File: config.mk
export PLATFORM = ihp-sg13g2
export DESIGN_NAME = pipe_hazard_ctrl
export DESIGN_NICKNAME = d
export VERILOG_FILES = /design/src/rtl/pipe_hazard_ctrl.sv
export SDC_FILE = /design/constraint.sdc
export NUM_CORES = 1
export LEC_CHECK = 0
export BUFFER_PORTS_ARGS = -buffer_cell sg13g2_buf_2
export CORE_MARGIN = 22
export CORE_UTILIZATION = 52
export CTS_BUF_LIST = sg13g2_buf_8
export DETAILED_ROUTE_END_ITERATION = 10
export PLACE_DENSITY_LB_ADDON = 0.3
export SLEW_MARGIN = 10
export SYNTH_ARGS = -nofsm -noshare
export SYNTH_HDL_FRONTEND = slang
export SYNTH_SLANG_ARGS = --single-unit
File: constraint.sdc
create_clock -name clk_i -period 1.11 [get_ports clk_i]
set_input_delay 0.111 -clock clk_i [delete_from_list [all_inputs] [get_ports clk_i]]
set_output_delay 0.111 -clock clk_i [all_outputs]
set_load 0.02 [all_outputs]
File: src/rtl/pipe_hazard_ctrl.sv
// rtl/pipe_hazard_ctrl.sv - pipeline sequencer: start-up flush, load-use, branch flush, memory freeze
// Outputs decode the current state and inputs; only the sequencing state is registered.
module pipe_hazard_ctrl #(
  parameter int STARTUP_CYC = 2,
  parameter int FLUSH_CYC   = 1,
  parameter int MEM_TIMEOUT = 15
) (
  input  logic       clk_i,
  input  logic       start_i,
  input  logic [4:0] idRs1_i,
  input  logic [4:0] idRs2_i,
  input  logic [4:0] exRd_i,
  input  logic       exMemRead_i,
  input  logic       branchTaken_i,
  input  logic       memReq_i,
  input  logic       memReady_i,
  output logic       pcWrite_o,
  output logic       ifidHazard_o,
  output logic       ifidFlush_o,
  output logic       idexBubble_o,
  output logic       pipeStall_o,
  output logic       ready_o,
  output logic       memErr_o,
  output logic [2:0] state_o
);

  typedef enum logic [1:0] {
    ST_STARTUP  = 2'd0,
    ST_RUN      = 2'd1,
    ST_FLUSH    = 2'd2,
    ST_MEM_WAIT = 2'd3
  } state_t;

  localparam logic [7:0] STARTUP_INIT = 8'(STARTUP_CYC);
  localparam logic [7:0] FLUSH_INIT   = 8'(FLUSH_CYC - 1);
  localparam logic [7:0] TIMEOUT      = 8'(MEM_TIMEOUT);

  state_t     state, ret_state;
  logic [7:0] cnt, flush_rem;
  logic       mem_err;
  logic       mem_wait, load_use;
  logic       pc_write, ifid_hazard, ifid_flush, idex_bubble, pipe_stall;

  assign mem_wait = memReq_i & ~memReady_i;
  assign load_use = exMemRead_i & (exRd_i != 5'd0) &
                    ((exRd_i == idRs1_i) | (exRd_i == idRs2_i));

  always_comb begin
    pc_write    = 1'b0;
    ifid_hazard = 1'b0;
    ifid_flush  = 1'b0;
    idex_bubble = 1'b0;
    pipe_stall  = 1'b0;
    case (state)
      ST_STARTUP: begin
        ifid_flush  = 1'b1;
        idex_bubble = 1'b1;
      end
      ST_RUN: begin
        if (mem_wait) begin
          pipe_stall  = 1'b1;
          ifid_hazard = 1'b1;
        end else if (branchTaken_i) begin
          pc_write    = 1'b1;
          ifid_flush  = 1'b1;
          idex_bubble = 1'b1;
        end else if (load_use) begin
          ifid_hazard = 1'b1;
          idex_bubble = 1'b1;
        end else begin
          pc_write = 1'b1;
        end
      end
      ST_FLUSH: begin
        // A memory wait freezes the pipe without consuming a flush cycle.
        if (mem_wait) begin
          pipe_stall  = 1'b1;
          ifid_hazard = 1'b1;
        end else begin
          pc_write    = 1'b1;
          ifid_flush  = 1'b1;
          idex_bubble = 1'b1;
        end
      end
      ST_MEM_WAIT: begin
        if (!memReady_i && cnt != TIMEOUT) begin
          pipe_stall  = 1'b1;
          ifid_hazard = 1'b1;
        end else begin
          pc_write = 1'b1;
        end
      end
    endcase
  end

  always_ff @(posedge clk_i or negedge start_i) begin
    if (!start_i) begin
      state     <= ST_STARTUP;
      ret_state <= ST_RUN;
      cnt       <= STARTUP_INIT;
      flush_rem <= 8'd0;
      mem_err   <= 1'b0;
    end else begin
      case (state)
        ST_STARTUP: begin
          if (cnt <= 8'd1) state <= ST_RUN;
          else             cnt   <= cnt - 8'd1;
        end
        ST_RUN: begin
          if (mem_wait) begin
            state     <= ST_MEM_WAIT;
            ret_state <= ST_RUN;
            cnt       <= 8'd1;
          end else if (branchTaken_i && FLUSH_CYC > 1) begin
            state <= ST_FLUSH;
            cnt   <= FLUSH_INIT;
          end
        end
        ST_FLUSH: begin
          if (mem_wait) begin
            state     <= ST_MEM_WAIT;
            ret_state <= ST_FLUSH;
            flush_rem <= cnt;
            cnt       <= 8'd1;
          end else if (branchTaken_i) begin
            cnt <= FLUSH_INIT;
          end else if (cnt <= 8'd1) begin
            state <= ST_RUN;
          end else begin
            cnt <= cnt - 8'd1;
          end
        end
        ST_MEM_WAIT: begin
          if (memReady_i || cnt == TIMEOUT) begin
            state <= ret_state;
            cnt   <= flush_rem;
            if (!memReady_i) mem_err <= 1'b1;
          end else begin
            cnt <= cnt + 8'd1;
          end
        end
      endcase
    end
  end

  assign pcWrite_o    = pc_write;
  assign ifidFlush_o  = ifid_flush;
  assign ifidHazard_o = ifid_hazard & ~ifid_flush;
  assign idexBubble_o = idex_bubble;
  assign pipeStall_o  = pipe_stall;
  assign ready_o      = (state != ST_STARTUP);
  assign memErr_o     = mem_err;
  assign state_o      = {1'b0, state};

endmodule

File: ihp-sg13g2_excerpts/config.mk
# From ihp-sg13g2/config.mk (excerpt)
# A value set with ?= is a default, which the design's own settings replace.
export DONT_USE_CELLS += \
sg13g2_lgcp_1 \
sg13g2_sighold \
sg13g2_slgcp_1 \
sg13g2_dfrbp_2
export MIN_ROUTING_LAYER    ?= Metal2
export MAX_ROUTING_LAYER    ?= Metal5
File: ihp-sg13g2_excerpts/tech.lef
# From ihp-sg13g2/lef/sg13g2_tech.lef (excerpt)
LAYER Metal2
  TYPE ROUTING ;
  DIRECTION VERTICAL ;
  PITCH 0.48 ;
  WIDTH 0.20 ;
END Metal2
LAYER Metal3
  TYPE ROUTING ;
  DIRECTION HORIZONTAL ;
  PITCH 0.42 ;
  WIDTH 0.20 ;
END Metal3
LAYER Metal4
  TYPE ROUTING ;
  DIRECTION VERTICAL ;
  PITCH 0.48 ;
  WIDTH 0.20 ;
END Metal4
LAYER Metal5
  TYPE ROUTING ;
  DIRECTION HORIZONTAL ;
  PITCH 0.42 ;
  WIDTH 0.20 ;
END Metal5
# From ihp-sg13g2/lef/sg13g2_stdcell.lef (excerpt)
SITE CoreSite
  CLASS CORE ;
  SIZE 0.48 BY 3.78 ;
END CoreSite
File: ihp-sg13g2_excerpts/setRC.tcl
# From ihp-sg13g2/setRC.tcl (excerpt)
# kohm/um and pF/um, for estimates until the routed wires are extracted.
set_layer_rc -layer Metal2 -resistance 2.53519E-03 -capacitance 1.69121E-04
set_layer_rc -layer Metal3 -resistance 1.54329E-03 -capacitance 1.82832E-04
set_layer_rc -layer Metal4 -resistance 6.31424E-04 -capacitance 1.66454E-04
set_layer_rc -layer Metal5 -resistance 6.84051E-04 -capacitance 8.57431E-05
set_wire_rc -signal -resistance 2.07259E-03 -capacitance 1.73072E-04
set_wire_rc -clock -resistance 2.48603E-03 -capacitance 1.44812E-04
File: ihp-sg13g2_excerpts/cells.lib
/* Parts of the Liberty data used for synthesis and timing (excerpt, values as in the source).
   Cells: for some kinds of gate, the type with the most total area after synthesis (run 1). Some
   cells of the worst setup path after synthesis (run 1) are included. Some of that path's arcs have
   their delay table, in full. The other tables are samples, cut to their first index points.
   Everything else is left out. */
/* ihp-sg13g2/lib/sg13g2_stdcell_typ_1p20V_25C.lib */
library (sg13g2_stdcell_typ_1p20V_25C) {
  delay_model : table_lookup;
  capacitive_load_unit (1,pf);
  leakage_power_unit : "1pW";
  time_unit : "1ns";
  voltage_unit : "1V";
  nom_temperature : 25;
  nom_voltage : 1.2;
  operating_conditions (sg13g2_stdcell_typ_1p20V_25C) {
    process : 1;
    temperature : 25;
    voltage : 1.2;
  }
  lu_table_template (TIMING_DELAY_7x7ds1) {
    variable_1 : input_net_transition;
    variable_2 : total_output_net_capacitance;
  }
  power_lut_template (passive_POWER_7x1ds1) {
    variable_1 : input_transition_time;
  }
  cell (sg13g2_buf_16) {
    area : 45.36;
    pin (X) {
      direction : "output";
      function : "A";
      timing () {
        related_pin : "A";
        timing_sense : positive_unate;
        timing_type : combinational;
        cell_fall (TIMING_DELAY_7x7ds1) {
          index_1 ("0.0186, 0.0966, 0.174, 0.3294, 0.6408, 1.263, 2.5074");
          index_2 ("0.001, 0.3744, 0.624, 1.0368, 1.728, 2.88, 4.8");
          values ( \
            "0.0631229, 0.12956, 0.165312, 0.223308, 0.320019, 0.480939, 0.749005", \
            "0.100157, 0.167888, 0.203552, 0.261638, 0.358405, 0.519348, 0.78702", \
            "0.124746, 0.194519, 0.230303, 0.288416, 0.385101, 0.546034, 0.813954", \
            "0.160312, 0.234926, 0.270804, 0.328902, 0.425571, 0.586231, 0.854067", \
            "0.208986, 0.292811, 0.329244, 0.386726, 0.482565, 0.643289, 0.910704", \
            "0.26891, 0.367907, 0.406347, 0.464199, 0.560185, 0.719694, 0.985989", \
            "0.346639, 0.465055, 0.50836, 0.569306, 0.66554, 0.826143, 1.0922" \
          );
        }
      }
    }
    pin (A) {
      direction : "input";
      capacitance : 0.0170499;
    }
  }
  cell (sg13g2_dfrbpq_1) {
    area : 48.9888;
    cell_leakage_power : 510.516;
    pin (Q) {
      direction : "output";
      function : "IQ";
    }
    pin (CLK) {
      direction : "input";
      capacitance : 0.00276968;
      internal_power () {
        rise_power (passive_POWER_7x1ds1) {
          index_1 ("0.0186, 0.0966");
          values ( \
            "0.0110468, 0.0106605" \
          );
        }
      }
    }
    pin (D) {
      direction : "input";
      capacitance : 0.00141962;
    }
    pin (RESET_B) {
      direction : "input";
      capacitance : 0.00508666;
    }
    ff (IQ,IQN) {
      clear : "RESET_B'";
      clocked_on : "CLK";
      next_state : "D";
    }
  }
  cell (sg13g2_nor3_1) {
    area : 9.072;
    pin (Y) {
      direction : "output";
      function : "!(A+B+C)";
      timing () {
        related_pin : "B";
        timing_sense : negative_unate;
        timing_type : combinational;
        cell_rise (TIMING_DELAY_7x7ds1) {
          index_1 ("0.0186, 0.0966, 0.174, 0.3294, 0.6408, 1.263, 2.5074");
          index_2 ("0.001, 0.0234, 0.039, 0.0648, 0.108, 0.18, 0.3");
          values ( \
            "0.0713288, 0.270165, 0.406929, 0.632144, 1.00944, 1.63824, 2.68612", \
            "0.0964829, 0.298894, 0.436026, 0.66196, 1.03993, 1.66866, 2.71678", \
            "0.112423, 0.325133, 0.462346, 0.688677, 1.06671, 1.69619, 2.74478", \
            "0.133441, 0.375226, 0.51581, 0.743072, 1.12124, 1.75103, 2.80035", \
            "0.161297, 0.45986, 0.614888, 0.851935, 1.23404, 1.86441, 2.91316", \
            "0.203621, 0.587076, 0.772111, 1.03961, 1.44614, 2.08793, 3.13766", \
            "0.268895, 0.768212, 1.00489, 1.33168, 1.80298, 2.50073, 3.58586" \
          );
        }
      }
    }
    pin (A) {
      direction : "input";
      capacitance : 0.00301098;
    }
    pin (B) {
      direction : "input";
      capacitance : 0.00302226;
    }
    pin (C) {
      direction : "input";
      capacitance : 0.00289876;
    }
  }
  cell (sg13g2_o21ai_1) {
    area : 9.072;
    cell_leakage_power : 126.64;
    pin (Y) {
      direction : "output";
      function : "!((A1+A2)*B1)";
    }
    pin (A1) {
      direction : "input";
      capacitance : 0.00337155;
    }
    pin (A2) {
      direction : "input";
      capacitance : 0.0033406;
    }
    pin (B1) {
      direction : "input";
      capacitance : 0.00320963;
    }
  }
  cell (sg13g2_or4_1) {
    area : 14.5152;
    pin (X) {
      direction : "output";
      function : "(A+B+C+D)";
      timing () {
        related_pin : "A";
        timing_sense : positive_unate;
        timing_type : combinational;
        cell_fall (TIMING_DELAY_7x7ds1) {
          index_1 ("0.0186, 0.0966, 0.174, 0.3294, 0.6408, 1.263, 2.5074");
          index_2 ("0.001, 0.0234, 0.039, 0.0648, 0.108, 0.18, 0.3");
          values ( \
            "0.186325, 0.273292, 0.314355, 0.376627, 0.47518, 0.635858, 0.90263", \
            "0.21251, 0.299456, 0.341238, 0.403, 0.501472, 0.662333, 0.928837", \
            "0.231399, 0.318971, 0.360401, 0.422785, 0.520952, 0.681753, 0.948369", \
            "0.259576, 0.349301, 0.391453, 0.454151, 0.552887, 0.713769, 0.980452", \
            "0.297874, 0.392412, 0.436033, 0.500334, 0.599201, 0.760749, 1.0277", \
            "0.342544, 0.448359, 0.494647, 0.560988, 0.661532, 0.823234, 1.09098", \
            "0.390952, 0.517973, 0.570618, 0.642783, 0.748923, 0.912335, 1.18113" \
          );
        }
      }
    }
    pin (A) {
      direction : "input";
      capacitance : 0.00258785;
    }
    pin (B) {
      direction : "input";
      capacitance : 0.00249715;
    }
    pin (C) {
      direction : "input";
      capacitance : 0.00246439;
    }
    pin (D) {
      direction : "input";
      capacitance : 0.00238229;
    }
  }
  cell (sg13g2_xor2_1) {
    area : 14.5152;
    cell_leakage_power : 184.817;
    pin (X) {
      direction : "output";
      function : "(A^B)";
    }
    pin (A) {
      direction : "input";
      capacitance : 0.00574527;
    }
    pin (B) {
      direction : "input";
      capacitance : 0.00513561;
    }
  }
}
== The excerpt's cells in the synthesized netlist (run 1) ==
Cells by type
  dfrbpq_1: count 21, total area 1028.8 um^2
  o21ai_1: count 30, total area 272.2 um^2
  xor2_1: count 11, total area 159.7 um^2
  buf_16: count 2, total area 90.7 um^2
  nor3_1: count 10, total area 90.7 um^2
  or4_1: count 2, total area 29.0 um^2
  other types (27): count 116, total area 1106.5 um^2
  all cells: count 192, total area 2777.5 um^2

== Slew, load and delay along the worst setup path after synthesis (run 1) ==
OpenSTA, ideal clock, no wires.
Launch
  path kind: reg-to-output
  clock arrival at the launching flip-flop: 0.0000 ns
Arc by arc
  dfrbpq_1: arc CLK -> Q, transitions rise -> fall, input slew 0.0000 ns, fanout 1, load 0.0168 pF, cell delay 0.1839 ns, output arrival 0.1839 ns
  buf_16: arc A -> X, transitions fall -> fall, input slew 0.0597 ns, fanout 10, load 0.0332 pF, cell delay 0.0884 ns, output arrival 0.2723 ns
  or4_1: arc A -> X, transitions fall -> fall, input slew 0.0236 ns, fanout 3, load 0.0116 pF, cell delay 0.2293 ns, output arrival 0.5016 ns
  nor3_1: arc B -> Y, transitions fall -> rise, input slew 0.0696 ns, fanout 2, load 0.0065 pF, cell delay 0.1368 ns, output arrival 0.6384 ns
  o21ai_1: arc A1 -> Y, transitions rise -> fall, input slew 0.1326 ns, fanout 1, load 0.0025 pF, cell delay 0.0882 ns, output arrival 0.7266 ns
  and2_1: arc B -> X, transitions fall -> fall, input slew 0.0476 ns, fanout 2, load 0.0226 pF, cell delay 0.1296 ns, output arrival 0.8562 ns
  a21o_1: arc B1 -> X, transitions fall -> fall, input slew 0.0781 ns, fanout 1, load 0.0200 pF, cell delay 0.1699 ns, output arrival 1.0261 ns
End of the path
  data arrival time: 1.0261 ns
  required time: 0.9990 ns
  slack: -0.0271 ns

==> results of run 1 <==
-- what timing repair did --
action | 4_1_cts | 5_1_grt
endpoints found under the setup margin | 9 | 15
resized for setup | 11 | 17
setup buffers | 14 | 5
pin swaps | 17 | 13
cloned | 0 | 0
-- cell usage after synthesis (all sizes together) --
library cell	count	share of area
a21o	3	0.014
a21oi	7	0.027
a221oi	5	0.026
a22oi	8	0.031
and2	2	0.0065
buf	10	0.054
dfrbpq	21	0.37
inv	10	0.020
mux2	3	0.020
nand2	16	0.042
nand2b	5	0.016
nand3	5	0.016
nand3b	1	0.0046
nand4	1	0.0039
nor2	18	0.047
nor2b	5	0.016
nor3	12	0.044
nor4	7	0.031
o21ai	30	0.098
or2	3	0.010
or3	3	0.014
or4	2	0.010
tielo	1	0.0026
xnor2	3	0.016
xor2	11	0.057
-- final timing paths --
kind                            start           end  slack, ps  depth (start not counted)
max                            cnt[1]     pcWrite_o        -60                          7
min                           start_i  ret_state[1]        210                          1
max reg2reg                    cnt[5]        cnt[2]        -60                          7
min reg2reg                  memErr_o      memErr_o        280                          1
max in group asynchronous     start_i        cnt[4]        590                          2
min in group clk_i         memReady_i      memErr_o        280                          3
-- placed cells by master, fill, tap and decap left out, types with 6 or more instances in the layout --
| cell | count |
|---|---|
| inv_1 | 13 |
| dfrbpq_2 | 6 |
| nor3_1 | 9 |
| xor2_1 | 11 |
| dfrbpq_1 | 15 |
| buf_8 | 11 |
| buf_1 | 46 |
| a22oi_1 | 8 |
| nor2_1 | 18 |
| buf_2 | 34 |
| nand2_1 | 14 |
| o21ai_1 | 30 |
-- area by class of cell --
| type | count | area [sq um] | area share |
|---|---|---|---|
| Clock inverter | 3 | 16.3 | 0.00449 |
| Timing Repair Buffer | 88 | 813 | 0.223 |
| Multi-Input combinational cell | 150 | 1590 | 0.437 |
| Tie cell | 1 | 7.26 | 0.00200 |
| Sequential cell | 21 | 1040 | 0.286 |
| Inverter | 10 | 54.4 | 0.0150 |
| Clock buffer | 5 | 118 | 0.0324 |
-- cells by family (layout without fill, tap and decap cells) --
family                    Yosys count  after routing
buffers and inverters              20            106
xor gates and xnor gates           14             14
AOI/OAI and AO/OA                  53             53
muxes                               3              3
and+or+nand+nor                    80             80
other                               1              1
DFF                                21             21
-- flip-flops by register name (all words and copies together) (netlist names) --
signal and count:
cnt 8, flush_rem 8, memErr_o 1, ret_state 2
state 2
-- through the flow --
stage / setup TNS (ps) / worst slack (ps) / utilization / hold WS, ps
finish: -386 / -64.6 / 0.694 / 213
global route: -1300 / -151 / 0.694 / 211
CTS: -295 / -65.8 / 0.669 / 209
detailed placement: -119 / -30.5 / 0.611 / 278
global placement: 0 / 21.2 / 0.611 / 274
floorplan: 0 / 0.440 / - / 208
-- layer usage --
metal / track usage / vias up / wire length [um]
Metal5: 0 / - / 0
Metal4: 0.00313 / 0 / 461
Metal3: 0.102 / 86 / 2870
Metal2: 0.177 / 792 / 3450
Metal1: - / 873 / -
-- power by group through the flow --
stage / Sequential, mW / Clock [mW] / Combinational, mW
final: 1.57 / 0.543 / 2.09
after global routing: 1.59 / 0.580 / 2.26
after CTS: 1.57 / 0.552 / 1.85
after detailed placement: 1.57 / 0 / 1.66
after global placement: 1.57 / 0 / 1.60
after floorplan: 1.56 / 0 / 1.17
==> results.md, run 1 <==
- Run status: finished, violations left
- Failing checks: setup timing
- Final Cycle Share: 1.06
- Mean area per synthesized cell: 14.5 sq um
- Gr ovfl total: 0
- Drt drc: 0
- Final setup margin: -64.6 ps
- # hold bufs at CTS: 0
- Largest family of logic cells by synthesized area: simple AND/OR/NAND/NOR gates
- Synth unique cells: 33
- Worst path slowest cell: dfrbpq_2
- Switch Pwr: 1.46 mW
- Mapped cell area: 2780 sq um
- Worst vdd ir: 13600 uV
- Vias in the first global route: 1719
- Largest stage delay on the critical path: 180 ps
- Die H: 117 um
- CP required: 1000 ps
- Post-Route WL: 6780 um
- F_max: 0.851 GHz
- Tap cells: 0
- GP Congestion: 0.597
- CP delay by family, top: simple AND/OR/NAND/NOR gates
- Final Hold Viols: 0
- Final slew viol count: 0
- Area grow syn2layout: 31.0%
- DIE WIDTH: 117 um
- Hold Path Class: input port to asynchronous set/reset pin
- Syn Inst Count: 192
- P_int: 2.75 mW
- Crit Path Class: flip-flop to output port
- Yosys warns: 1
- Final HPWL DP: 5040 um
- Avg WL per Cell: 24.4 um
- Number of diodes: 0
- CTS tree: done
- Clock sink count: 21
- Initial core utilization: 0.530
- Placed cell areas: 3200 sq um
- Skew final: 2.23 ps
- Maximum clock path buffer count: 2
- Setup violators final: 11
- XOR/XNOR share of the synthesized area: 0.0732
- Final cell count without fillers: 278
- Placed Cells incl. Taps: 252
- Largest net degree at the start of global routing: 9
- Routed Antenna Nets: 0
- Ratio of cells with drive above 1 in the final layout: 0.245
- Slew @ Worst Pin: 315 ps
- Comb pwr share: 0.498
- Cell Pwr Density: 1160 nW/um^2
- Total Power: 4.21 mW
- Post-layout min period: 1170 ps
- DRT Pass-1 Iters: 4
- Max-fanout violation count: 0
- # fillers: 236
- Via density: 6.30
- Total GRT Usage: 0.0680
- Max-cap violations: 0
- Post-synthesis simple-gate area fraction: 0.264
- Crit end category: output port
- CTS Buf Count: 5
- Design area: 3640 sq um
- DR iter-0 viols: 126
- Area fraction in compound gates after synthesis: 0.196
- Die area: 13700 sq um
- Port bufs: 29
- Startpoint types: flip-flop
- NumNets Final: 298
- Root buffer cell: buf_8
- Sequential fraction of the synthesis area: 0.370
- Mux contribution to synthesized area: 0.0203
- Core area: 5240 sq um
- Rows: 19
- Global-route wire length before repair: 10600 um
- Clock transition at path regs: 30 ps
- Buffers & Inverters on Critical Path: 2
- Critical Path, Cell by Cell: buf_1 > nor2b_1 > nand4_1 > a21oi_2 > a21oi_1 > o21ai_1 > buf_2
- Initial antenna violation count: 0
- Routed vias: 1751
- Syn_nets: 213
- Clock share of power: 0.129
- CTS H-tree lvls: 2
- Lkg Pwr: 129 nW
- Synth Register Bits: 21
- Sw Share: 0.346
- Skew-Pair Late Insertion Delay: 140 ps
- Max FO, Critical Path: 3
- Crit path DAT: 1060 ps
- IO Count: 31
- Seq pwr share: 0.373
- Slew headroom: 0.874
- RSZ-0062 raised after global routing: true
Power figures use the tool's default switching activity.
==> inputs of run 2 (changes only) <==
--- a/config.mk
+++ b/config.mk
@@ -9,6 +9,7 @@
 export CORE_MARGIN = 22
 export CORE_UTILIZATION = 52
 export CTS_BUF_LIST = sg13g2_buf_8
+export CTS_CLUSTER_DIAMETER = 100
 export DETAILED_ROUTE_END_ITERATION = 10
 export PLACE_DENSITY_LB_ADDON = 0.3
 export SLEW_MARGIN = 10
==> constraint.sdc (replaced) <==
create_clock -name clk_i -period 1.11 [get_ports clk_i]
set_input_delay 0.111 -clock clk_i [delete_from_list [all_inputs] [get_ports clk_i]]
set_output_delay 0.111 -clock clk_i [all_outputs]
set_load 0.005 [all_outputs]
==> run 2 against run 1 <==
Compared with the run above:
- the run still ends with setup timing unresolved
- clock skew is 1.2 ps higher
- die area stayed put
- routed wire length is 0.38% higher
- sequential share of layout area is 0.92 points higher
- largest cell class unchanged
- critical path depth is 1 higher
- fmax is 4.3% lower
- via count is 2.9% higher
- combinational power is 11% lower
- final cell count is 1.1% lower
- register-to-register slack worse by 50 ps
- global-route usage hardly changed
==> results.md, run 2 (synthesis gave the netlist of run 1 again) <==
- Core area: 5240 sq um
- Initial core utilization: 0.530
- Comb pwr share: 0.463
- Slew headroom: 0.866
- Critical Path, Cell by Cell: buf_2 > or4_1 > buf_2 > nor3_2 > buf_2 > xnor2_1 > o21ai_1 > a22oi_1
- Die area: 13700 sq um
- Final Hold Viols: 0
- GP Congestion: 0.534
- Vias in the first global route: 1661
- DR WL Metal4: 594 um
- DRT Pass-1 Iters: 5
- Port bufs: 29
- Worst path slowest cell: or4_1
- Max-fanout violation count: 0
- Post-layout min period: 1230 ps
- Placed Cells incl. Taps: 252
- Drt drc: 0
- Fin Setup TNS: -972 ps
- Max-cap violations: 0
- Final cell count without fillers: 275
- Worst Hold Margin: 214 ps
- RR Endpoint: cnt[0]
- Setup violators final: 13
- CTS H-tree lvls: 2
- F_max: 0.815 GHz
- Clock share of power: 0.139
- Final HPWL DP: 5040 um
- Gr ovfl total: 0
- Crit end category: flip-flop
- Skew final: 3.45 ps
- Clock transition at path regs: 30 ps
- Largest regs: cnt: 8 flops, flush_rem: 8 flops
- Footprint of the multi-input gates: 1580 sq um
- Ratio of cells with drive above 1 in the final layout: 0.229
- Die H: 117 um
- Metal2 Wirelength: 3430 um
- Number of diodes: 0
- Final Cycle Share: 1.11
- Avg WL per Cell: 24.8 um
- R2R Path Start: cnt[4]
- Sw Share: 0.348
- Slew @ Worst Pin: 335 ps
- # fillers: 262
- Crit Path Class: flip-flop to flip-flop
- CTS Buf Count: 5
- Total Power: 3.99 mW
- Worst vdd ir: 11800 uV
- Area grow syn2layout: 26.5%
- Skew-Pair Late Insertion Delay: 140 ps
- Buffers & Inverters on Critical Path: 3
- Seq pwr share: 0.398
- RSZ-0062 raised after global routing: true
- Total GRT Usage: 0.0677
- DR iter-0 viols: 183
- Commonest non-fill, non-tap cells in the layout: buf_1 (48), buf_2 (36), o21ai_1 (30)
- P_int: 2.61 mW
- Initial antenna violation count: 0
- Global-route wire length before repair: 10300 um
- Final setup margin: -117 ps
- Metal3 WL: 2780 um
- Final slew viol count: 0
- Final core utilization: 0.670
- CTS tree: done
- Most frequent CP cell: buf_2
- IO Count: 31
- CP required: 1120 ps
- Routed vias: 1801
- CP delay by family, top: simple AND/OR/NAND/NOR gates
- Crit path DAT: 1240 ps
- Flop-to-flop setup slack: -120 ps
- Largest net degree at the start of global routing: 9
- Cell Pwr Density: 1140 nW/um^2
- Lkg Pwr: 130 nW
- Root buffer cell: buf_8
- Maximum clock path buffer count: 2
- Commonest non-fill, non-tap cell in the layout: buf_1
- Clock sink count: 21
- Startpoint types: flip-flop
- Post-Route WL: 6810 um
- Switch Pwr: 1.39 mW
- DIE WIDTH: 117 um
- Tap cells: 0
- R2r worst-path depth: 8
- Register area: 1040 sq um
- NumNets Final: 295
- Via density: 6.55
- Largest stage delay on the critical path: 220 ps
- Failing checks: setup timing
- Rows: 19
- Hold Path Class: input port to asynchronous set/reset pin
- Routed Antenna Nets: 0
- Run status: finished, violations left
- Max FO, Critical Path: 3
==> run 2: changes by cell type in the layout (fill, tap and decap cells not counted), sizes merged <==
cell / change
buf: -3
==> run 2: power by group through the flow <==
stage / registers (mW) / logic (mW) / clock network, mW
floorplan: 1.54 / 1.11 / 0
CTS: 1.58 / 1.74 / 0.565
detailed placement: 1.59 / 1.59 / 0
finish: 1.59 / 1.85 / 0.555
global route: 1.62 / 2.01 / 0.588
global placement: 1.58 / 1.54 / 0
==> run 2: worst max path at each step <==
stage          startpoint            to  depth (start not counted)  slack, ps
2_1_floorplan      cnt[5]        cnt[1]                          6         20
3_3_place_gp     state[0]  flush_rem[6]                          5         20
3_5_place_dp       cnt[4]  ifidHazard_o                          6        -10
4_1_cts            cnt[7]     pcWrite_o                          7        -60
5_1_grt            cnt[7]     pcWrite_o                          7       -210
6_report           cnt[4]        cnt[0]                          8       -120
==> run 2: through the flow <==
stage	cell area (sq um)	setup WS (ps)
global route	3510	-206
floorplan	2780	16.2
finish	3510	-117
detailed placement	3200	-14.8
global placement	3200	18.0
CTS	3420	-63.6
==> run 2: area by class of cell <==
type                    count  area share
multi-input cells         150       0.450
flip-flops and latches     21       0.295
repair buffers             85       0.199
clock buffers               5      0.0336
inverters                  10      0.0160
clock inverters             3     0.00465
tie cells                   1     0.00207
==> run 2: worst reg2reg max path, stage delays in order (launching register included) <==
cell	delay, ps
dfrbpq_2	180
buf_2	80
or4_1	220
buf_2	100
nor3_2	110
buf_2	130
xnor2_1	80
o21ai_1	130
a22oi_1	70
==> run 2: what timing repair did <==
action,CTS,global route
hold buffers,0,0
cloned,0,0
gates resized for setup,8,10
pin swaps,9,14
setup endpoints to repair,5,20
setup buffers,9,10
==> run 2: routing by layer <==
| layer | GRT usage | part of all wire | up-vias |
|---|---|---|---|
| Metal4 | 0.00209 | 0.087 | 4 |
| Metal5 | 0 | 0.00073 | - |
| Metal2 | 0.184 | 0.50 | 811 |
| Metal1 | - | - | 862 |
| Metal3 | 0.0968 | 0.41 | 124 |
==> inputs of run 3 (changes only) <==
--- a/config.mk
+++ b/config.mk
@@ -7,7 +7,7 @@
 export LEC_CHECK = 0
 export BUFFER_PORTS_ARGS = -buffer_cell sg13g2_buf_2
 export CORE_MARGIN = 22
-export CORE_UTILIZATION = 52
+export CORE_UTILIZATION = 35
 export CTS_BUF_LIST = sg13g2_buf_8
 export CTS_CLUSTER_DIAMETER = 100
 export DETAILED_ROUTE_END_ITERATION = 10
==> run 3 against run 2 <==
Compared with the run above:
- largest cell class unchanged
- the run still ends with setup timing unresolved
- flip-flop and latch count did not move
- largest power group unchanged
- fmax rose by 6.3%
- first-iteration DRC count fell by 38%
- critical endpoint is now ifidHazard_o
- non-clock buffer count fell by 3
- hold slack improved by 9.4 ps
- global-route usage fell by 1.7 points
- routed wire length fell by 2.7%
==> results.md, run 3 (synthesis gave the netlist of run 1 again) <==
- Run status: finished, violations left
- Failing checks: setup timing
- Initial core utilization: 0.360
- Skew-Pair Late Insertion Delay: 140 ps
- IO Count: 31
- Core area: 7720 sq um
- Worst vdd ir: 9580 uV
- Setup violators final: 7
- Crit end category: output port
- Final Hold Viols: 0
- CTS Buf Count: 5
- DIE WIDTH: 133 um
- Footprint of the multi-input gates: 1590 sq um
- Post-layout min period: 1150 ps
- GP Congestion: 0.482
- Clock sink count: 21
- Routed vias: 1687
- Skew final: 2.38 ps
- Tap cells: 0
- Rows: 23
- Clock transition at path regs: 30 ps
- Area grow syn2layout: 27.1%
- CP required: 1000 ps
- Max-cap violations: 0
- Commonest non-fill, non-tap cells in the layout: buf_1 (43), buf_2 (35), o21ai_1 (30)
- Vias in the first global route: 1677
- Pre-CTS WS: -37.3 ps
- F_max: 0.866 GHz
- Crit Path Class: flip-flop to output port
- R2r worst-path depth: 6
- Maximum clock path buffer count: 2
- # hold bufs at CTS: 0
- RSZ-0062 raised after global routing: true
- Die H: 133 um
- Flop-to-flop setup slack: -30 ps
- Final core utilization: 0.457
- DRT Pass-1 Iters: 4
- Final setup margin: -44.7 ps
- R2R Path Start: cnt[5]
- Port bufs: 29
- NumNets Final: 292
- Register area: 1040 sq um
- Via density: 6.20
- Final HPWL DP: 5110 um
- DR iter-0 viols: 113
- Final slew viol count: 0
- Gr ovfl total: 0
- Cell Pwr Density: 1130 nW/um^2
- Crit path DAT: 1040 ps
- Largest net degree at the start of global routing: 9
- Metal2 Usage GRT: 0.129
- Lkg Pwr: 282 nW
- Ratio of cells with drive above 1 in the final layout: 0.246
- Metal3 Use GR: 0.0788
- Total Power: 3.98 mW
- Routed Antenna Nets: 0
- Metal4 Usage GRT: 0.00158
- Fin Setup TNS: -161 ps
- Largest regs: cnt: 8 flops, flush_rem: 8 flops
- Hold Path Class: input port to asynchronous set/reset pin
- CTS tree: done
- Slew headroom: 0.909
- Root buffer cell: buf_8
- Commonest non-fill, non-tap cell in the layout: buf_1
- Startpoint types: flip-flop
- Total GRT Usage: 0.0507
- RR Endpoint: cnt[1]
- Post-Route WL: 6630 um
- Initial antenna violation count: 0
- Slew @ Worst Pin: 229 ps
- Drt drc: 0
- Global-route wire length before repair: 10300 um
- CTS H-tree lvls: 2
- Number of diodes: 0
- # fillers: 479
- Busiest grt layer: Metal2
- Final Cycle Share: 1.04
- Die area: 17700 sq um
- Max-fanout violation count: 0
- Avg WL per Cell: 24.4 um
- Max FO, Critical Path: 3
run 3: cell types whose count changed in the layout (fill, tap and decap cells not counted), sizes merged:
| cell | before | now |
|---|---|---|
| buf | 90 | 87 |
run 3: timing repair:
item	CTS	global route
setup endpoints to repair	10	15
setup buffers	8	2
resized for setup	7	14
pin swaps	10	5
run 3: critical path, stage by stage (launching register included):
cell and delay (ps):
dfrbpq_2 190, or4_1 250, nor3_2 110, o21ai_1 80, and2_1 90, a21o_1 110, buf_2 80
run 3: cell type report:
cell class | count | share of cell area
Multi-Input combinational cell | 150 | 0.450
Sequential cell | 21 | 0.294
Timing Repair Buffer | 82 | 0.200
Clock buffer | 5 | 0.0334
Inverter | 10 | 0.0159
Clock inverter | 3 | 0.00462
Tie cell | 1 | 0.00206
run 3: where the power goes:
group	switching [mW]	internal (mW)
combinational	0.992	0.860
sequential	0.156	1.43
clock	0.203	0.340
total	1.35	2.63
run 3: through the flow:
step | hold WS (ps) | cell area, sq um | instances
final | 223 | 3530 | 272
after global routing | 223 | 3530 | 272
after CTS | 220 | 3460 | 271
after detailed placement | 277 | 3220 | 255
after global placement | 277 | 3220 | 255
after floorplan | 208 | 2780 | 192
run 3: worst max-delay path by stage:
stage	from	to	depth (start not counted)
3_5_place_dp	cnt[4]	ifidHazard_o	6
3_3_place_gp	cnt[5]	cnt[7]	6
2_1_floorplan	cnt[5]	cnt[1]	6
6_report	cnt[5]	ifidHazard_o	6
5_1_grt	cnt[5]	pcWrite_o	6
4_1_cts	cnt[5]	cnt[1]	6
run 3: layer usage:
layer	routed length, um	up-vias
Metal5	0	-
Metal2	3490	770
Metal3	2770	64
Metal4	368	0
Metal1	-	853
